==> src/rtl/serial_pattern_tx_pkg.sv <==
// Shared types and constants for the serial pattern transmitter.
// Holds the FSM state encoding and the run-detector length.
package serial_pattern_tx_pkg;

  typedef enum logic [1:0] {
    IDLE  = 2'd0,
    SHIFT = 2'd1,
    DONE  = 2'd2
  } state_e;

  localparam int RUN_LEN = 4;

endpackage

==> src/rtl/serial_pattern_tx_run_monitor.sv <==
// Run detector: keeps the last RUN_LEN frame bits and flags equal runs.
// Ports: clock, reset (async low), clear, valid, bit_i -> run_flag (registered).
module run_monitor
  import serial_pattern_tx_pkg::*;
(
  input  logic clock,
  input  logic reset,
  input  logic clear,
  input  logic valid,
  input  logic bit_i,
  output logic run_flag
);

  localparam int FW = $clog2(RUN_LEN + 1);

  logic [RUN_LEN-1:0] hist_q, hist_d;
  logic [FW-1:0]      fill_q, fill_d;
  logic               run_q, run_d;

  // clear and the first bit of a frame arrive on the same edge,
  // so the clear is applied before the new bit is pushed.
  always_comb begin
    hist_d = hist_q;
    fill_d = fill_q;
    run_d  = 1'b0;
    if (clear) begin
      hist_d = '0;
      fill_d = '0;
    end
    if (valid) begin
      hist_d = {hist_d[RUN_LEN-2:0], bit_i};
      if (fill_d != FW'(RUN_LEN))
        fill_d = fill_d + 1'b1;
      run_d = (fill_d == FW'(RUN_LEN)) &&
              ((&hist_d) || ~(|hist_d));
    end
  end

  always_ff @(posedge clock or negedge reset) begin
    if (!reset) begin
      hist_q <= '0;
      fill_q <= '0;
      run_q  <= 1'b0;
    end else begin
      hist_q <= hist_d;
      fill_q <= fill_d;
      run_q  <= run_d;
    end
  end

  assign run_flag = run_q;

endmodule

==> src/rtl/serial_pattern_tx.sv <==
// LSB-first serial frame transmitter with busy/done; optional RUN_DETECT_EN.
// Ports: clock, reset (async low), load, data -> out, busy, done [, run_flag].
module serial_pattern_tx
  import serial_pattern_tx_pkg::*;
#(
  parameter int WIDTH = 8
) (
  input  logic             clock,
  input  logic             reset,
  input  logic             load,
  input  logic [WIDTH-1:0] data,
  output logic             out,
  output logic             busy,
  output logic             done
`ifdef RUN_DETECT_EN
  ,
  output logic             run_flag
`endif
);

  localparam int CW = $clog2(WIDTH + 1);

  state_e           state_q, state_d;
  logic [WIDTH-1:0] sh_q, sh_d;
  logic [CW-1:0]    cnt_q, cnt_d;
  logic             out_q, out_d;
  logic             busy_q, busy_d;
  logic             done_q, done_d;

  // The DONE cycle is also a load sample point, so back-to-back
  // frames repeat every WIDTH+1 cycles.
  always_comb begin
    state_d = IDLE;
    sh_d    = sh_q;
    cnt_d   = '0;
    out_d   = 1'b0;
    busy_d  = 1'b0;
    done_d  = 1'b0;
    unique case (state_q)
      IDLE, DONE: begin
        if (load) begin
          state_d = SHIFT;
          sh_d    = data;
          out_d   = data[0];
          busy_d  = 1'b1;
          cnt_d   = CW'(1);
        end
      end
      SHIFT: begin
        if (cnt_q == CW'(WIDTH)) begin
          state_d = DONE;
          done_d  = 1'b1;
        end else begin
          state_d = SHIFT;
          sh_d    = sh_q >> 1;
          out_d   = sh_q[1];
          busy_d  = 1'b1;
          cnt_d   = cnt_q + 1'b1;
        end
      end
      default: begin
        state_d = IDLE;
      end
    endcase
  end

  always_ff @(posedge clock or negedge reset) begin
    if (!reset) begin
      state_q <= IDLE;
      sh_q    <= '0;
      cnt_q   <= '0;
      out_q   <= 1'b0;
      busy_q  <= 1'b0;
      done_q  <= 1'b0;
    end else begin
      state_q <= state_d;
      sh_q    <= sh_d;
      cnt_q   <= cnt_d;
      out_q   <= out_d;
      busy_q  <= busy_d;
      done_q  <= done_d;
    end
  end

  assign out  = out_q;
  assign busy = busy_q;
  assign done = done_q;

`ifdef RUN_DETECT_EN
  // busy rising marks a frame start; busy_d marks a bit driven.
  run_monitor u_run (
    .clock    (clock),
    .reset    (reset),
    .clear    (busy_d & ~busy_q),
    .valid    (busy_d),
    .bit_i    (out_d),
    .run_flag (run_flag)
  );
`endif

endmodule

==> config.mk <==
export PLATFORM = ihp-sg13g2
export DESIGN_NAME = serial_pattern_tx
export DESIGN_NICKNAME = d
export VERILOG_FILES = /design/src/rtl/serial_pattern_tx_pkg.sv /design/src/rtl/serial_pattern_tx_run_monitor.sv /design/src/rtl/serial_pattern_tx.sv
export SDC_FILE = /design/constraint.sdc
export NUM_CORES = 1
export LEC_CHECK = 0
export BUFFER_PORTS_ARGS = -buffer_cell sg13g2_buf_2
export CORE_AREA = 18 18 81 84
export CTS_CLUSTER_DIAMETER = 80
export DETAILED_ROUTE_END_ITERATION = 6
export DIE_AREA = 0 0 99 102
export HOLD_SLACK_MARGIN = 0.08
export PLACE_DENSITY = 0.5
export SLEW_MARGIN = 30
export SYNTH_ARGS = -nofsm -noshare
export SYNTH_HDL_FRONTEND = slang
export SYNTH_SLANG_ARGS = --single-unit
==> constraint.sdc <==
create_clock -name clock -period 2.1 [get_ports clock]
set_input_delay 0.42 -clock clock [delete_from_list [all_inputs] [get_ports clock]]
set_output_delay 0.42 -clock clock [all_outputs]
set_load 0.02 [all_outputs]
==> run_results.csv, run 1 <==
group,metric,value,unit
pwr,power.internal,0.651,mW
critical_path,cp-end-kind,"register",
yosys,synth_cell_type_count,14,
layout,stdcell_count,82,
timing,tns,0,ns
timing,rsz0062_at_grt,"no",
flow_run,max_cap_violations,0,
layout,stdcell_area,1300,um^2
detailed_routing,avgRoutedWirePerCell,23.1,um
grt,antenna_found_initial,0,
clocking,ctsResizeCount,0,
detailed_routing,vias,484,
timing,tightest_slew,0.340,ns
critical_path,critPathKind,"reg -> reg",
die,io_pins,14,
place,hpwl,1.45,mm
pwr,clockPowerShare,9.3,%
die,taps,0,
place,io_buffers,13,
clocking,cts_made_buffers,3,
layout,layout-drive-gt1-share,19.5,%
place,post-place-ws,0.943,ns
yosys,avgSynthCellArea,18.1,um^2
detailed_routing,drt_first_pass_iters,4,
die,core.rowCount,17,
critical_path,reg2reg_depth,4,
yosys,ys_warn_count,1,
place,gp_congestion,0.495,
clocking,clock_latency,0.17,ns
layout,final_cell_mix,"nor2_1 (22), buf_2 (16), dfrbpq_1 (14)",
layout,antenna_cells,0,
layout,area_growth,12.6,%
clocking,clk_pin_slew,0.08,ns
timing,drv_slew,0,
timing,clock_skew,0.00600,ns
pwr,total_leakage_power,174,nW
timing,fin_ws,1.07,ns
detailed_routing,antenna_left,0,
pwr,powerDensity,665,nW/um^2
timing,finalHoldViolCount,0,
critical_path,path_max_fanout,6,
pwr,switching_share,24.7,%
grt,grt_first_pass_wirelength,3.25,mm
yosys,syn_nets,75,
detailed_routing,via_per_inst,5.90,
pwr,p_switching,0.213,mW
yosys,ys_ff_latch,14,
pwr,ir_drop,0.00243,V
detailed_routing,drtIter0Drc,26,
yosys,syn-instance-count,64,
clocking,cts.sinks,14,
clocking,root_buffer,"buf_2",
critical_path,worstPathRequired,2.14,ns
grt,gr-total-overflow,0,
die,dieArea,10100,um^2
layout,fin_nets,95,
worst_hold_path,hold_start,"sh_q[1]$_DFFE_PN0P_",
clocking,cts_buffer_depth,2,
pwr,p_comb_share,26.4,%
clocking,cts_tree,"done",
detailed_routing,wirelength,1.90,mm
timing,relSlewSlack,86.4,%
clocking,htree_levels,1,
critical_path,rrSetupSlack,1.07,ns
worst_hold_path,min_to,"out$_DFF_PN0_",
pwr,p_seq_share,64.2,%
clocking,cts_hold_buf,0,
worst_hold_path,hold_class,"reg -> reg",
worst_hold_path,whs_path_depth,2,
place,place_area,1270,um^2
die,die_h,102,um
timing,drv_fanout,0,
yosys,syn_area,1160,um^2
timing,setup_violations,0,
detailed_routing,drc_errors,0,
critical_path,r2r-start,"state_q[0]$_DFF_PN0_",
timing,fin_crit_sh,49.2,%
yosys,synth.yosys.seq_area_share,59.3,%
die,start_util,28.8,%
outcome,status,"finished clean",
grt,grt_usage,3.02,%
timing,max_freq,0.967,GHz
critical_path,worstPathArrival,1.07,ns
die,core,4010,um^2
timing,finalCriticalPeriod,1.03,ns
critical_path,cp-start-kind,"register",
die,die_x,99,um
grt,grt_pass1_vias,548,
grt,grt_max_degree,9,
layout,mostFrequentLayoutCell,"nor2_1",
clocking,cts_setup_buffers,0,
place,dp.cells,79,
critical_path,r2r-end,"sh_q[5]$_DFFE_PN0P_",
cell type report:
| class | count | area (um^2) |
|---|---|---|
| Fill cell | 268 | 2710 |
| Sequential cell | 14 | 686 |
| Multi-Input combinational cell | 47 | 435 |
| Timing Repair Buffer | 17 | 147 |
| Clock buffer | 3 | 27.2 |
| Inverter | 1 | 5.44 |
state kept, by name, summed over array words and instances, names as in the netlist:
name,cells
state_q,1
sh_q,7
cnt_q,4
done,1
out,1
routing by layer:
layer	track usage, %	wire length, um
Metal5	0	0
Metal4	0	11
Metal3	6.47	1060
Metal2	5.45	825
power by group through the flow:
stage / Sequential [mW] / Clock, mW / Combinational (mW)
6_report: 0.555 / 0.0808 / 0.229
5_1_grt: 0.563 / 0.0950 / 0.266
4_1_cts: 0.556 / 0.0841 / 0.232
3_5_place_dp: 0.564 / 0 / 0.231
3_3_place_gp: 0.564 / 0 / 0.231
2_1_floorplan: 0.565 / 0 / 0.174
logic make-up after synthesis:
kind of cell	share of synthesized area, %
AO/OA/AOI/OAI	11.3
buffers and inverters	2.98
AND/OR/NAND/NOR	22.6
flip-flops	59.3
XOR/XNOR	3.77
worst max-delay path: stages, from the launching register on:
cell and delay [ns]:
dfrbpq_1 0.22, nand2b_1 0.15, a21o_1 0.21, buf_1 0.16
a221oi_1 0.16
how the worst max path moves through the flow:
stage               cells past startpoint                 start                   to
CTS                                     4  state_q[0]$_DFF_PN0_  sh_q[5]$_DFFE_PN0P_
global route                            4  state_q[0]$_DFF_PN0_  sh_q[5]$_DFFE_PN0P_
finish                                  4  state_q[0]$_DFF_PN0_  sh_q[5]$_DFFE_PN0P_
global placement                        4                  load  sh_q[2]$_DFFE_PN0P_
detailed placement                      4                  load  sh_q[2]$_DFFE_PN0P_
floorplan                               3                  load  sh_q[2]$_DFFE_PN0P_
synthesized netlist by cell type:
master,instances,share of area [%]
nand2_1,4,2.5
nor2_1,22,14
a21o_1,2,2.2
o21ai_1,2,1.6
and2_1,2,1.6
xnor2_1,2,2.5
xor2_1,1,1.3
nand3_1,1,0.78
buf_4,2,2.5
a221oi_1,6,7.5
inv_1,1,0.47
nand2b_1,2,1.6
dfrbpq_1,14,59
nor2b_1,3,2.4
stage by stage:
step                      power, mW  hold WS, ns  utilization [%]
final                         0.865        0.308             32.4
after global placement        0.794        0.290             31.8
after floorplan               0.738        0.277                -
after global routing          0.924        0.344             32.4
after CTS                     0.872        0.312             32.4
after detailed placement      0.795        0.290             31.8
Note: power is estimated with default switching activity, not from simulation.
==> inputs of run 2 (changes only) <==
--- a/config.mk
+++ b/config.mk
@@ -5,13 +5,14 @@
 export SDC_FILE = /design/constraint.sdc
 export NUM_CORES = 1
 export LEC_CHECK = 0
+export ABC_AREA = 1
 export BUFFER_PORTS_ARGS = -buffer_cell sg13g2_buf_2
 export CORE_AREA = 18 18 81 84
 export CTS_CLUSTER_DIAMETER = 80
 export DETAILED_ROUTE_END_ITERATION = 6
 export DIE_AREA = 0 0 99 102
 export HOLD_SLACK_MARGIN = 0.08
-export PLACE_DENSITY = 0.5
+export PLACE_DENSITY = 0.52
 export SLEW_MARGIN = 30
 export SYNTH_ARGS = -nofsm -noshare
 export SYNTH_HDL_FRONTEND = slang
==> constraint.sdc (replaced) <==
create_clock -name clock -period 1 [get_ports clock]
set_input_delay 0.2 -clock clock [delete_from_list [all_inputs] [get_ports clock]]
set_output_delay 0.2 -clock clock [all_outputs]
set_load 0.02 [all_outputs]
==> run 2 against run 1 <==
First-iteration DRC count is 65% higher. Synthesized area is 7.2% higher. Maximum frequency is 18% higher. Combinational power is 150% higher. Via count is 15% higher. Global-route usage is 0.083 points lower. Clock power is 99% higher. Non-clock buffer count is 7 higher. Synthesized cell count is 23% higher. Wire length is 2.5% higher. Highest routed layer unchanged.
==> run_results.csv, run 2 <==
group,metric,value,unit
pwr,clockPowerShare,8.7,%
yosys,avgSynthCellArea,15.7,um^2
die,start_util,30.9,%
place,dp.cells,97,
flow_run,max_cap_violations,0,
layout,reg_top3,"sh_q: 7 flops, cnt_q: 4 flops",
detailed_routing,drt_first_pass_iters,4,
outcome,status,"finished clean",
layout,area_growth,14.8,%
grt,use_metal2,6.44,%
detailed_routing,drc_errors,0,
grt,globalRoute.busiestLayer,"Metal2",
clocking,cts_buffer_depth,2,
timing,drv_fanout,0,
yosys,synth_ff_type,"dfrbpq_1",
yosys,ys_warn_count,1,
timing,setup_violations,0,
timing,drv_slew,0,
die,taps,0,
grt,grt_max_degree,9,
clocking,cts_tree,"done",
critical_path,worstPathRequired,1.06,ns
yosys,syn_area,1240,um^2
yosys,yosys-top-cells-area,"dfrbpq_1 (55%), nand2_1 (12%), nand3_1 (7.3%)",
grt,grt_usage,2.94,%
clocking,cts.sinks,14,
grt,grt_first_pass_wirelength,3.28,mm
critical_path,critPathKind,"reg -> reg",
timing,fin_crit_sh,87.8,%
layout,layout-drive-gt1-share,25.0,%
clocking,root_buffer,"buf_2",
place,hpwl,1.51,mm
timing,tns,0,ns
yosys,syn_nets,90,
grt,antenna_found_initial,0,
die,core.rowCount,17,
timing,finalCriticalPeriod,0.878,ns
critical_path,cp-start-kind,"register",
detailed_routing,antenna_left,0,
yosys,ys_ff_latch,14,
yosys,synth_most_common_cell,"nand2_1",
detailed_routing,wirelength,1.94,mm
detailed_routing,via_per_inst,5.37,
die,die_x,99,um
pwr,p_seq_share,61.0,%
pwr,total_leakage_power,167,nW
critical_path,path_max_fanout,8,
place,place_area,1360,um^2
grt,grt_pass1_vias,619,
grt,grtUsagemetal3,5.39,%
detailed_routing,avgRoutedWirePerCell,18.7,um
layout,top_register,"sh_q",
timing,relSlewSlack,95.5,%
yosys,yosys.area.top_type,"dfrbpq_1",
yosys,syn-instance-count,79,
layout,largest_register_ffs,7,
die,dieArea,10100,um^2
pwr,switching_share,27.3,%
place,gp_congestion,0.472,
critical_path,worstPathArrival,0.94,ns
timing,finalHoldViolCount,0,
detailed_routing,vias,558,
timing,tightest_slew,0.112,ns
layout,multi_input_area,441,um^2
layout,mostFrequentLayoutCell,"nand2_1",
clocking,clk_pin_slew,0.07,ns
detailed_routing,drtIter0Drc,43,
pwr,powerDensity,1310,nW/um^2
layout,stdcell_area,1420,um^2
critical_path,rrSetupSlack,0.12,ns
worst_hold_path,hold_class,"in -> reg",
clocking,cts_made_buffers,3,
die,core,4010,um^2
clocking,clock_latency,0.17,ns
pwr,p_switching,0.508,mW
yosys,synth_common_cells,"nand2_1 (20), dfrbpq_1 (14), inv_1 (10), nand3_1 (10), o21ai_1 (8)",
critical_path,cp-end-kind,"register",
layout,layout.area.seq,686,um^2
yosys,yosysTopAreaCellShare,55.3,%
clocking,htree_levels,1,
place,io_buffers,13,
die,io_pins,14,
layout,antenna_cells,0,
timing,max_freq,1.14,GHz
die,die_h,102,um
yosys,synth.yosys.seq_area_share,55.3,%
layout,stdcell_count,104,
grt,grt_use_metal4,0,%
layout,n_fill_cell,267,
timing,rsz0062_at_grt,"no",
pwr,p_comb_share,30.4,%
grt,gr-total-overflow,0,
layout,fin_nets,117,
layout,final_cell_mix,"nand2_1 (20), buf_2 (19), dfrbpq_1 (14)",
pwr,power.internal,1.36,mW
yosys,synth_cell_type_count,13,
pwr,ir_drop,0.00822,V
timing,clock_skew,0.000709,ns
## run 2: kinds of logic (layout without fill, tap and decap cells)
logic type             Yosys count  count (layout)  synth area share, %
buffers and inverters           13              38                 9.08
AND/OR/NAND/NOR                 41              41                 27.5
flip-flops                      14              14                 55.3
AO/OA/AOI/OAI                   11              11                 8.05
## run 2: area by class of cell
type | count | share of cell area (%)
Multi-Input combinational cell | 52 | 31.0
Clock buffer | 3 | 1.91
Inverter | 11 | 4.59
Timing Repair Buffer | 24 | 14.3
Sequential cell | 14 | 48.2
## run 2: critical path, stage by stage (launching register included)
cell	delay, ns
dfrbpq_1	0.23
inv_4	0.05
nor2_2	0.09
buf_2	0.15
buf_2	0.12
o21ai_1	0.06
nand2_1	0.04
nand2_1	0.05
## run 2: routing by layer
metal,share of wire (%),wire [um]
Metal2,50,971
Metal3,50,969
Metal4,0.051,1
Metal5,0,0
## run 2: power groups by stage
stage          clock network (mW)  logic, mW  registers [mW]
2_1_floorplan                   0      0.417            1.16
3_3_place_gp                    0      0.528            1.15
3_5_place_dp                    0      0.534            1.15
4_1_cts                     0.173      0.534            1.14
5_1_grt                     0.192      0.657            1.15
6_report                    0.161      0.566            1.14
## run 2: final timing paths
kind                                      start                  end  depth (start not counted)
max in group asynchronous                 reset   cnt_q[1]$_DFF_PN0_                          2
hold / removal                          data[0]        out$_DFF_PN0_                          3
min in group asynchronous                 reset  sh_q[3]$_DFFE_PN0P_                          1
setup / recovery           state_q[0]$_DFF_PN0_  sh_q[3]$_DFFE_PN0P_                          7
hold reg to reg             sh_q[1]$_DFFE_PN0P_        out$_DFF_PN0_                          2
setup reg to reg           state_q[0]$_DFF_PN0_  sh_q[3]$_DFFE_PN0P_                          7
## run 2: metrics by stage
stage | total power, mW | hold WS [ns] | worst slack [ns] | util [%]
global route | 2.00 | 0.185 | 0.0146 | 35.5
finish | 1.86 | 0.196 | 0.122 | 35.5
global placement | 1.68 | 0.291 | 0.126 | 34.0
detailed placement | 1.69 | 0.289 | 0.0931 | 34.0
CTS | 1.84 | 0.183 | 0.0733 | 34.7
floorplan | 1.58 | 0.275 | 0.198 | -
## run 2: what timing repair did
item / CTS / global route
gates resized for setup: 0 / 1
setup buffers: 0 / 4
hold buffers: 0 / 0
endpoints found under the setup margin: 0 / 2
endpoints found under the hold margin: 0 / 0
==> inputs of run 3 (changes only) <==
--- a/config.mk
+++ b/config.mk
@@ -8,6 +8,7 @@
 export ABC_AREA = 1
 export BUFFER_PORTS_ARGS = -buffer_cell sg13g2_buf_2
 export CORE_AREA = 18 18 81 84
+export CTS_BUF_LIST = sg13g2_buf_8
 export CTS_CLUSTER_DIAMETER = 80
 export DETAILED_ROUTE_END_ITERATION = 6
 export DIE_AREA = 0 0 99 102
==> run 3 against run 2 <==
Worst setup slack improved by 0.0023 ns. Combinational power fell by 6.5%. Utilization rose by 0.36 points. Final cell count fell by 3.8%. Count of clock-buffer cells in the layout did not move. Sequential share of layout area fell by 0.49 points. Critical path type unchanged. Global-route usage barely moved. Non-clock buffer count fell by 4. Via count fell by 2.7%. Die area did not move. Flip-flop and latch count did not move.
==> run_results.csv, run 3 (synthesized netlist as in run 2, its figures left out) <==
group,metric,value,unit
timing,whs,0.244,ns
grt,grt_first_pass_wirelength,3.30,mm
timing,setup_violations,0,
place,io_buffers,13,
worst_hold_path,hold_class,"in -> reg",
layout,stdcell_count,100,
detailed_routing,via_per_inst,5.43,
grt,gr-total-overflow,0,
place,dp.cells,97,
timing,finalCriticalPeriod,0.875,ns
layout,layout.area.seq,686,um^2
layout,top_register,"sh_q",
place,post-place-ws,0.0931,ns
die,taps,0,
timing,fin_crit_sh,87.5,%
clocking,cts_made_buffers,3,
pwr,total_leakage_power,166,nW
outcome,status,"finished clean",
detailed_routing,antenna_left,0,
critical_path,critPathKind,"reg -> reg",
detailed_routing,vias,543,
die,start_util,30.9,%
clocking,cts_hold_buf,0,
clocking,clk_pin_slew,0.03,ns
grt,grt_max_degree,9,
layout,layout-drive-gt1-share,26.0,%
layout,n_fill_cell,267,
timing,max_freq,1.14,GHz
clocking,clock_latency,0.13,ns
die,die_x,99,um
worst_hold_path,min_to,"out$_DFF_PN0_",
detailed_routing,drc_errors,0,
layout,largest_register_ffs,7,
timing,finalHoldViolCount,0,
worst_hold_path,hold_start,"data[0]",
die,die_h,102,um
pwr,p_comb_share,26.2,%
critical_path,r2r-end,"sh_q[3]$_DFFE_PN0P_",
grt,grt_usage,2.93,%
critical_path,path_cells,"inv_4, nor2_2, buf_2, buf_2, o21ai_1, nand2_1, nand2_1",
critical_path,slowest_delay,0.21,ns
die,io_pins,14,
clocking,root_buffer,"buf_8",
die,dieArea,10100,um^2
layout,area_growth,16.0,%
clocking,cts.sinks,14,
timing,clock_skew,0.00101,ns
pwr,p_switching,0.516,mW
critical_path,cp-end-kind,"register",
critical_path,r2r-start,"state_q[0]$_DFF_PN0_",
detailed_routing,drt_first_pass_iters,4,
pwr,ir_drop,0.00562,V
layout,final_cell_mix,"nand2_1 (20), buf_2 (16), dfrbpq_1 (14)",
layout,stdcell_area,1440,um^2
pwr,powerDensity,1400,nW/um^2
detailed_routing,wirelength,1.93,mm
timing,drv_slew,0,
grt,grt_pass1_vias,622,
timing,tns,0,ns
detailed_routing,avgRoutedWirePerCell,19.3,um
critical_path,reg2reg_depth,7,
pwr,clockPowerShare,17.0,%
place,gp_congestion,0.472,
critical_path,cp-start-kind,"register",
timing,rsz0062_at_grt,"no",
place,place_area,1360,um^2
pwr,p_seq_share,56.8,%
critical_path,crit_slowest_cell,"dfrbpq_1",
grt,antenna_found_initial,0,
detailed_routing,drtIter0Drc,42,
layout,multi_input_area,441,um^2
worst_hold_path,whs_path_depth,3,
timing,relSlewSlack,95.5,%
critical_path,worstPathArrival,0.88,ns
place,hpwl,1.51,mm
clocking,cts_buffer_depth,2,
clocking,cts_tree,"done",
layout,fin_nets,113,
flow_run,max_cap_violations,0,
timing,tightest_slew,0.113,ns
pwr,power.internal,1.50,mW
timing,drv_fanout,0,
critical_path,path_max_fanout,8,
pwr,switching_share,25.6,%
critical_path,rrSetupSlack,0.12,ns
die,core,4010,um^2
critical_path,worstPathRequired,1.01,ns
clocking,htree_levels,1,
timing,fin_ws,0.125,ns
layout,antenna_cells,0,
layout,reg_top3,"sh_q: 7 flops, cnt_q: 4 flops",
layout,mostFrequentLayoutCell,"nand2_1",
die,core.rowCount,17,
==> run 3: cell count changes in the layout (fill, tap and decap cells not counted), sizes merged <==
cell / change
buf: -4
==> run 3: how the worst max path moves through the flow <==
stage	start	endpoint	slack (ns)	cells past startpoint
floorplan	state_q[0]$_DFF_PN0_	sh_q[1]$_DFFE_PN0P_	0.20	7
global placement	state_q[0]$_DFF_PN0_	sh_q[5]$_DFFE_PN0P_	0.13	7
detailed placement	state_q[0]$_DFF_PN0_	sh_q[6]$_DFFE_PN0P_	0.09	7
CTS	state_q[0]$_DFF_PN0_	sh_q[3]$_DFFE_PN0P_	0.08	7
global route	cnt_q[1]$_DFF_PN0_	sh_q[3]$_DFFE_PN0P_	0.006	6
finish	state_q[0]$_DFF_PN0_	sh_q[3]$_DFFE_PN0P_	0.12	7
==> run 3: power groups by stage <==
stage | sequential [mW] | combinational (mW) | clock [mW]
after floorplan | 1.16 | 0.417 | 0
after global placement | 1.15 | 0.528 | 0
after detailed placement | 1.15 | 0.534 | 0
after CTS | 1.15 | 0.533 | 0.353
after global routing | 1.16 | 0.616 | 0.368
final | 1.15 | 0.529 | 0.342
==> run 3: stage by stage <==
step                power [mW]  util [%]
floorplan                 1.58         -
global placement          1.68      34.0
detailed placement        1.69      34.0
CTS                       2.03      35.8
global route              2.15      35.8
finish                    2.02      35.8
==> run 3: critical path, delay by kind of cell, from the launching register on <==
| family | cells | cell delay, ns |
|---|---|---|
| buffers and inverters | 3 | 0.32 |
| flip-flops | 1 | 0.21 |
| AND/OR/NAND/NOR | 3 | 0.18 |
| AO/OA/AOI/OAI | 1 | 0.06 |
==> run 3: what timing repair did <==
item                       4_1_cts  5_1_grt
resized for setup                0        1
setup buffers                    0        0
setup endpoints to repair        0        1
==> run 3: metal layers <==
| layer | track usage, % | vias up | wire length (um) |
|---|---|---|---|
| Metal5 | 0 | - | 0 |
| Metal4 | 0 | 0 | 0 |
| Metal3 | 5.43 | 0 | 977 |
| Metal1 | - | 304 | - |
| Metal2 | 6.35 | 239 | 951 |
==> run 3: layout make-up <==
class	count	share of cell area, %
flip-flops and latches	14	47.7
inverters	11	4.55
clock buffers	3	4.92
repair buffers	20	12.1
multi-input cells	52	30.7
